`src/rtl/demux_4to1_n_bit_if.sv`:
```
`default_nettype none
// ============================================================================
// Module   : demux_4to1_n_bit_if
// Brief    : Bundle of producer-side and lane-side signals of the 1-to-4 demux.
// Revision : 1.0  initial release
// ============================================================================
interface demux_4to1_n_bit_if #(
    parameter int N = 8
);
    logic         en;
    logic [N-1:0] a;
    logic [1:0]   s;
    logic [N-1:0] z0;
    logic [N-1:0] z1;
    logic [N-1:0] z2;
    logic [N-1:0] z3;
    logic         v0;
    logic         v1;
    logic         v2;
    logic         v3;

    // Producer side drives the word and select, observes the lanes.
    modport master (
        output en, a, s,
        input  z0, z1, z2, z3, v0, v1, v2, v3
    );

    // Demux side.
    modport slave (
        input  en, a, s,
        output z0, z1, z2, z3, v0, v1, v2, v3
    );
endinterface
`default_nettype wire

```
`src/rtl/demux_4to1_n_bit.sv`:
```
`default_nettype none
// ============================================================================
// Module   : demux_4to1_n_bit
// Brief    : Registered 1-to-4 demux; one-hot valid marks the lane written.
//            DEMUX4_HOLD_EN: unselected lanes retain data instead of clearing.
// Revision : 1.0  initial release
// ============================================================================
module demux_4to1_n_bit #(
    parameter int N = 8
) (
    input  wire logic           clk,
    input  wire logic           rst,
    demux_4to1_n_bit_if.slave   bus
);
    localparam int c_LANES = 4;

    logic [3:0]   w_sel;
    logic [N-1:0] r_z [c_LANES];
    logic [3:0]   r_v;

    always_comb begin
        w_sel = 4'b0000;
        if (bus.en) begin
            case (bus.s)
                2'b00:   w_sel = 4'b0001;
                2'b01:   w_sel = 4'b0010;
                2'b10:   w_sel = 4'b0100;
                default: w_sel = 4'b1000;
            endcase
        end
    end

    generate
        for (genvar k = 0; k < c_LANES; k++) begin : g_lane
            always_ff @(posedge clk) begin
                if (rst) begin
                    r_z[k] <= '0;
                end else if (w_sel[k]) begin
                    r_z[k] <= bus.a;
                end else begin
`ifdef DEMUX4_HOLD_EN
                    r_z[k] <= r_z[k];
`else
                    r_z[k] <= '0;
`endif
                end
            end
        end
    endgenerate

    // Valid flags only ever mark the lane written on this edge.
    always_ff @(posedge clk) begin
        if (rst) begin
            r_v <= 4'b0000;
        end else begin
            r_v <= w_sel;
        end
    end

    assign bus.z0 = r_z[0];
    assign bus.z1 = r_z[1];
    assign bus.z2 = r_z[2];
    assign bus.z3 = r_z[3];
    assign bus.v0 = r_v[0];
    assign bus.v1 = r_v[1];
    assign bus.v2 = r_v[2];
    assign bus.v3 = r_v[3];
endmodule
`default_nettype wire

```
`src/flat_wrapper.sv`:
```
// flat-port wrapper written by rule: the top's interface ports become plain ports
module demux_4to1_n_bit_flat 
#(
    parameter int N = 8
)
  (clk, rst, bus_en, bus_a, bus_s, bus_z0, bus_z1, bus_z2, bus_z3, bus_v0, bus_v1, bus_v2, bus_v3);
  demux_4to1_n_bit_if #(.N(N)) bus_i ();
  input  wire logic clk;
  input  wire logic rst;
  input wire logic [$bits(bus_i.en)-1:0] bus_en;
  input wire logic [$bits(bus_i.a)-1:0] bus_a;
  input wire logic [$bits(bus_i.s)-1:0] bus_s;
  output wire logic [$bits(bus_i.z0)-1:0] bus_z0;
  output wire logic [$bits(bus_i.z1)-1:0] bus_z1;
  output wire logic [$bits(bus_i.z2)-1:0] bus_z2;
  output wire logic [$bits(bus_i.z3)-1:0] bus_z3;
  output wire logic [$bits(bus_i.v0)-1:0] bus_v0;
  output wire logic [$bits(bus_i.v1)-1:0] bus_v1;
  output wire logic [$bits(bus_i.v2)-1:0] bus_v2;
  output wire logic [$bits(bus_i.v3)-1:0] bus_v3;
  assign bus_i.en = bus_en;
  assign bus_i.a = bus_a;
  assign bus_i.s = bus_s;
  assign bus_z0 = bus_i.z0;
  assign bus_z1 = bus_i.z1;
  assign bus_z2 = bus_i.z2;
  assign bus_z3 = bus_i.z3;
  assign bus_v0 = bus_i.v0;
  assign bus_v1 = bus_i.v1;
  assign bus_v2 = bus_i.v2;
  assign bus_v3 = bus_i.v3;
  demux_4to1_n_bit #(.N(N)) u_core (.clk(clk), .rst(rst), .bus(bus_i));
endmodule
```
`config.mk`:
```
export PLATFORM = ihp-sg13g2
export DESIGN_NAME = demux_4to1_n_bit_flat
export DESIGN_NICKNAME = d
export VERILOG_FILES = /design/src/rtl/demux_4to1_n_bit_if.sv /design/src/rtl/demux_4to1_n_bit.sv /design/src/flat_wrapper.sv
export SDC_FILE = /design/constraint.sdc
export NUM_CORES = 1
export LEC_CHECK = 0
export BUFFER_PORTS_ARGS = -buffer_cell sg13g2_buf_2
export CORE_UTILIZATION = 49
export CTS_BUF_LIST = sg13g2_buf_2
export CTS_CLUSTER_SIZE = 8
export DETAILED_ROUTE_END_ITERATION = 10
export HOLD_SLACK_MARGIN = 0.1
export PLACE_DENSITY_LB_ADDON = 0.3
export SLEW_MARGIN = 30
export SYNTH_ARGS = -nofsm -noshare
export SYNTH_HDL_FRONTEND = slang
export SYNTH_SLANG_ARGS = --single-unit
```
`constraint.sdc`:
```
create_clock -name clk -period 0.8 [get_ports clk]
set_clock_uncertainty 0.15 [all_clocks]
set_input_delay 0.04 -clock clk [delete_from_list [all_inputs] [get_ports clk]]
set_output_delay 0.04 -clock clk [all_outputs]
set_load 0.01 [all_outputs]
```
==> results of run 1 <==
## power groups by stage
stage | combinational [W] | sequential [W] | clock, W
global placement | 0.000157 | 0.00250 | 0
global route | 0.000204 | 0.00246 | 0.000700
detailed placement | 0.000159 | 0.00250 | 0
floorplan | 0.000116 | 0.00251 | 0
finish | 0.000184 | 0.00246 | 0.000607
CTS | 0.000183 | 0.00246 | 0.000636
## area by class of cell
type / instances / area share (%)
clock inverter: 4 / 0.653
tie: 36 / 7.83
inverter: 8 / 1.31
multi-input combinational: 40 / 14.6
sequential: 36 / 52.9
timing repair buffer: 67 / 20.3
clock buffer: 9 / 2.45
## cell families (layout without fill, tap and decap cells)
| group | Yosys count | count (layout) |
|---|---|---|
| flops | 36 | 36 |
| other cells | 1 | 36 |
| buf+inv | 15 | 88 |
| simple gates | 40 | 40 |
## per-stage QoR
step,total power [W],setup TNS (ns),setup slack (ns),hold slack (ns),cell area (µm²)
final,0.00325,0,0.0465,-0.119,3340
after global routing,0.00336,0,0.0340,-0.145,3340
after CTS,0.00328,0,0.0749,-0.134,3340
after detailed placement,0.00266,-0.00335,-0.00281,0.119,3100
after global placement,0.00266,0,0.0280,0.103,3100
after floorplan,0.00262,0,0.148,0.0231,2750
## final timing paths
path	startpoint	to	slack (ns)	depth (start not counted)
worst max-delay path	bus_a[6]	u_core.r_z[2][6]$_SDFF_PP0_	0.05	4
worst min-delay path	bus_s[0]	u_core.r_z[3][7]$_SDFF_PP0_	-0.12	3
## worst max-delay path, stage by stage
cell and delay [ns]:
dlygate4sd3_1 0.36, buf_2 0.08, inv_1 0.07, nor3_1 0.14
## state kept, by name, summed over array words and instances (netlist names)
| signal | count |
|---|---|
| u_core.r_z | 32 |
| u_core.r_v | 4 |
## cell usage in the layout, fill, tap and decap left out
| cell type | synthesis | routed |
|---|---|---|
| nand2_2 | 1 | 1 |
| dfrbpq_1 | 36 | 36 |
| nor2_2 | 2 | 2 |
| nand2b_1 | 1 | 1 |
| nor2_1 | 2 | 2 |
| or2_1 | 1 | 1 |
| buf_4 | 2 | 4 |
| nor3_2 | 16 | 16 |
| buf_1 | 0 | 5 |
| nand2b_2 | 1 | 1 |
| nor3_1 | 16 | 16 |
| buf_2 | 0 | 59 |
| dlygate4sd3_1 | 0 | 8 |
| inv_1 | 8 | 12 |
| tiehi | 1 | 36 |
## routing by layer
| metal | global-route usage [%] | vias to the layer above |
|---|---|---|
| Metal4 | 0 | 0 |
| Metal1 | - | 506 |
| Metal5 | 0 | - |
| Metal2 | 14.7 | 363 |
| Metal3 | 8.08 | 7 |
==> flow_summary.yaml, run 1 <==
cells_and_area:
  syn_to_final_growth_pct: 33.9
  stdcell_count: 200
  nNetsFinal: 211
  utilization_pct: 69.0
  fillCellCount: 227
  layout-drive-gt1-share_pct: 41.5
  diodes: 0
  multiInputGateArea_um2: 486
  regArea_um2: 1760
yosys:
  synth_commonest_cells: "36 x dfrbpq_1, 16 x nor3_1, 16 x nor3_2"
  postSynthAreaPerCell_um2: 27.1
  synth_compound_area_share_pct: 0
  synth_top_area_share_pct: 70.8
  syn_area_um2: 2490
  synth_simple_gate_area_share_pct: 19.5
  yosys.cell_count.top_type: "dfrbpq_1"
  ys_seq_area_share_pct: 70.8
  synth_xor_area_share_pct: 0
  yosys.area.top_type: "dfrbpq_1"
  synth_seq_cells: 36
  synth_comb_area_leader: "simple AND/OR/NAND/NOR gates"
  ys_types: 14
  synth_flop_cell: "dfrbpq_1"
  synth_area_leaders: "dfrbpq_1 71%, nor3_2 10%, nor3_1 5.8%"
  synthMuxAreaShare_pct: 0
  yosysWarningCount: 1
  synth_cells: 92
floorplanning:
  die_h_um: 106
  tap_cells: 0
  coreArea_um2: 4830
  die_x_um: 106
  fp.dieArea_um2: 11300
  start_util_pct: 51.5
  fp-row-count: 18
  io_pins: 49
detailed_routing:
  ant_nets: 0
  via_count: 876
  firstDrtPassIters: 5
  wl_metal2_um: 2430
  routedWlPerCell_um: 20.6
  drc: 0
  totalWireLength_um: 4130
  route.metal3.wl_um: 1650
  first_iter_violations: 46
  dr.max_layer_used: "Metal4"
  route.metal4.wl_um: 42
  via_per_inst: 4.38
placed_design:
  portBuffers: 48
  hpwl_um: 3240
  placedCellCount: 179
  place_congestion: 0.492
hold_path:
  hold_path.class: "in -> reg"
grt:
  grt_use_total_pct: 5.50
  grt_pass1_vias: 940
  grt_max_degree: 9
  antenna_found_initial: 0
  grt_pass1_wl_um: 6300
  grt-ovfl-total: 0
worst_setup_path:
  setup.worst_path.class: "in -> reg"
  critPathMaxFanout: 4
  endpoint_kind: "flop"
  critPathRequiredTime_ns: 0.74
  startpoint_type: "input pin"
  worst_ep_arrival_time_ns: 0.69
power_and_ir_drop:
  p_per_area_nw_per_um2: 975
  power_switching_w: 0.000480
  leakagePower_nw: 113
  pwr-share-comb_pct: 5.7
  p_seq_share_pct: 75.7
  p_int_w: 0.00277
  vdd_drop_max_mv: 7.04
  clkPwrFrac_pct: 18.7
  switching_share_pct: 14.8
timing:
  worst_pin_slew_ns: 0.138
  fin_crit_ns: 0.754
  maxSlewHeadroom_pct: 94.5
  setup_viol: 0
  grt_setup_unrepaired: "no"
  final.period_utilization_pct: 94.2
  fmax_ghz: 1.33
  hold_viol: 19
  drv_fanout: 0
  finalMaxSlewViolations: 0
  whs_ns: -0.119
clocking:
  cts.sinks: 36
  cts_tree: "done"
  numCtsBuffers: 9
  hold_buffers: 8
  cts_resized: 0
  clk_path_buf_depth: 2
  htreeDepth: 3
  cts.clk_slew.worst_paths_ns: 0.05
  clock_tree.root_cell: "buf_2"
  cts_setup_buffers: 0
flow_run:
  cap_violations: 0
run_status:
  violations: "hold timing"
  outcome: "finished with violations"
No activity file was read; power rests on OpenSTA's default activity.
==> run 2, diff against run 1 <==
CTS_BUF_LIST = sg13g2_buf_8   (was sg13g2_buf_2)
==> flow_summary.yaml, run 2 (synthesis gave the netlist of run 1 again) <==
run_status:
  outcome: "finished with violations"
  violations: "hold timing"
cells_and_area:
  layout-drive-gt1-share_pct: 43.9
  reg.largest.list: "u_core.r_z (32), u_core.r_v (4)"
  nNetsFinal: 209
  diodes: 0
  largest-register: "u_core.r_z"
  layout_commonest_cell: "buf_2"
  mostFrequentLayoutCells: "50 x buf_2, 36 x dfrbpq_1, 36 x tiehi"
  largest_register_ff_count: 32
  syn_to_final_growth_pct: 38.4
  fillCellCount: 225
  stdcell_area_um2: 3450
detailed_routing:
  wl_metal2_um: 2420
  ant_nets: 0
  route.metal3.wl_um: 1610
  first_iter_violations: 34
  firstDrtPassIters: 4
  routedWlPerCell_um: 20.6
  drc: 0
  via_count: 865
  totalWireLength_um: 4090
  route.metal4.wl_um: 57
  via_per_inst: 4.37
worst_setup_path:
  critPathMaxFanout: 4
  endpoint_kind: "flop"
  crit_path_start: "bus_a[5]"
  path_cells: "dlygate4sd3_1 -> buf_2 -> inv_1 -> nor3_1"
  critPathRequiredTime_ns: 0.68
  critical-path-top-delay-family: "buffers and inverters"
  cp.buffers_inverters: 3
  slowest_stage: "dlygate4sd3_1"
  worst_ep_arrival_time_ns: 0.64
  slowest_delay_ns: 0.34
  setup.worst_path.class: "in -> reg"
  startpoint_type: "input pin"
grt:
  grt_use_total_pct: 5.48
  grt_max_degree: 9
  grt_pass1_wl_um: 6250
  use_metal4_pct: 0
  use_metal3_pct: 7.81
  antenna_found_initial: 0
  grt_pass1_vias: 929
  grt-ovfl-total: 0
  busiest_layer: "Metal2"
  use_metal2_pct: 15.0
placed_design:
  place_congestion: 0.492
  portBuffers: 48
  placed_area_um2: 3100
  hpwl_um: 3240
power_and_ir_drop:
  pwr-share-comb_pct: 4.6
  power_switching_w: 0.000574
  p_seq_share_pct: 62.6
  clkPwrFrac_pct: 32.8
  leakagePower_nw: 109
  vdd_drop_max_mv: 15.0
  p_int_w: 0.00339
  switching_share_pct: 14.5
  p_per_area_nw_per_um2: 1150
timing:
  setup_tns_ns: 0
  drv_fanout: 0
  maxSlewHeadroom_pct: 94.5
  grt_setup_unrepaired: "no"
  fmax_ghz: 1.32
  finalMaxSlewViolations: 0
  final.period_utilization_pct: 94.7
  hold_viol: 14
  whs_ns: -0.0422
  fin_crit_ns: 0.757
  setup_viol: 0
  worst_pin_slew_ns: 0.139
clocking:
  cts_setup_buffers: 0
  clk_path_buf_depth: 2
  htreeDepth: 3
  cts_tree: "done"
  hold_buffers: 6
  clock_tree.root_cell: "buf_8"
  numCtsBuffers: 9
  cts.sinks: 36
  cts.clk_slew.worst_paths_ns: 0.02
floorplanning:
  tap_cells: 0
  coreArea_um2: 4830
  fp.dieArea_um2: 11300
  die_x_um: 106
  die_h_um: 106
  fp-row-count: 18
  start_util_pct: 51.5
  io_pins: 49
flow_run:
  cap_violations: 0
hold_path:
  min-delay-start: "bus_s[0]"
  hold_path.class: "in -> reg"
run 2: changes by cell type in the layout (fill, tap and decap cells not counted), sizes merged:
| cell | change |
|---|---|
| dlygate4sd3 | -2 |
run 2: power by group through the flow:
stage / registers [W] / clock network (W) / logic, W
after floorplan: 0.00251 / 0 / 0.000116
after global placement: 0.00250 / 0 / 0.000157
after detailed placement: 0.00250 / 0 / 0.000159
after CTS: 0.00248 / 0.00133 / 0.000177
after global routing: 0.00248 / 0.00140 / 0.000200
final: 0.00248 / 0.00130 / 0.000181
run 2: final timing paths:
path,endpoint,cells after the start
worst max-delay path,u_core.r_z[2][5]$_SDFF_PP0_,4
worst min-delay path,u_core.r_z[3][3]$_SDFF_PP0_,3
run 2: timing repair:
item | in CTS | in global routing
gates resized for setup | 0 | 4
endpoints found under the hold margin | 35 | 28
setup endpoints to repair | 0 | 6
run 2: routing by layer:
layer | part of all wire [%] | up-vias
Metal5 | 0 | -
Metal4 | 1.4 | 0
Metal3 | 39 | 7
Metal2 | 59 | 354
Metal1 | - | 504
run 2: stage by stage:
| step | util (%) | hold slack, ns | worst slack, ns | std cells | total power, W |
|---|---|---|---|---|---|
| final | 71.3 | -0.0422 | 0.0428 | 198 | 0.00396 |
| after global routing | 71.3 | -0.0439 | 0.00756 | 198 | 0.00408 |
| after CTS | 71.1 | -0.0582 | 0.0150 | 198 | 0.00398 |
| after detailed placement | 64.2 | 0.119 | -0.00281 | 179 | 0.00266 |
| after global placement | 64.2 | 0.103 | 0.0280 | 179 | 0.00266 |
| after floorplan | - | 0.0231 | 0.148 | 127 | 0.00262 |
run 2: area by class of cell:
class	instances	area [µm²]	area share (%)
Clock buffer	9	212	6.16
Clock inverter	4	21.8	0.632
Inverter	8	49.0	1.42
Multi-Input combinational cell	40	494	14.3
Sequential cell	36	1760	51.2
Tie cell	36	261	7.58
Timing Repair Buffer	65	646	18.7
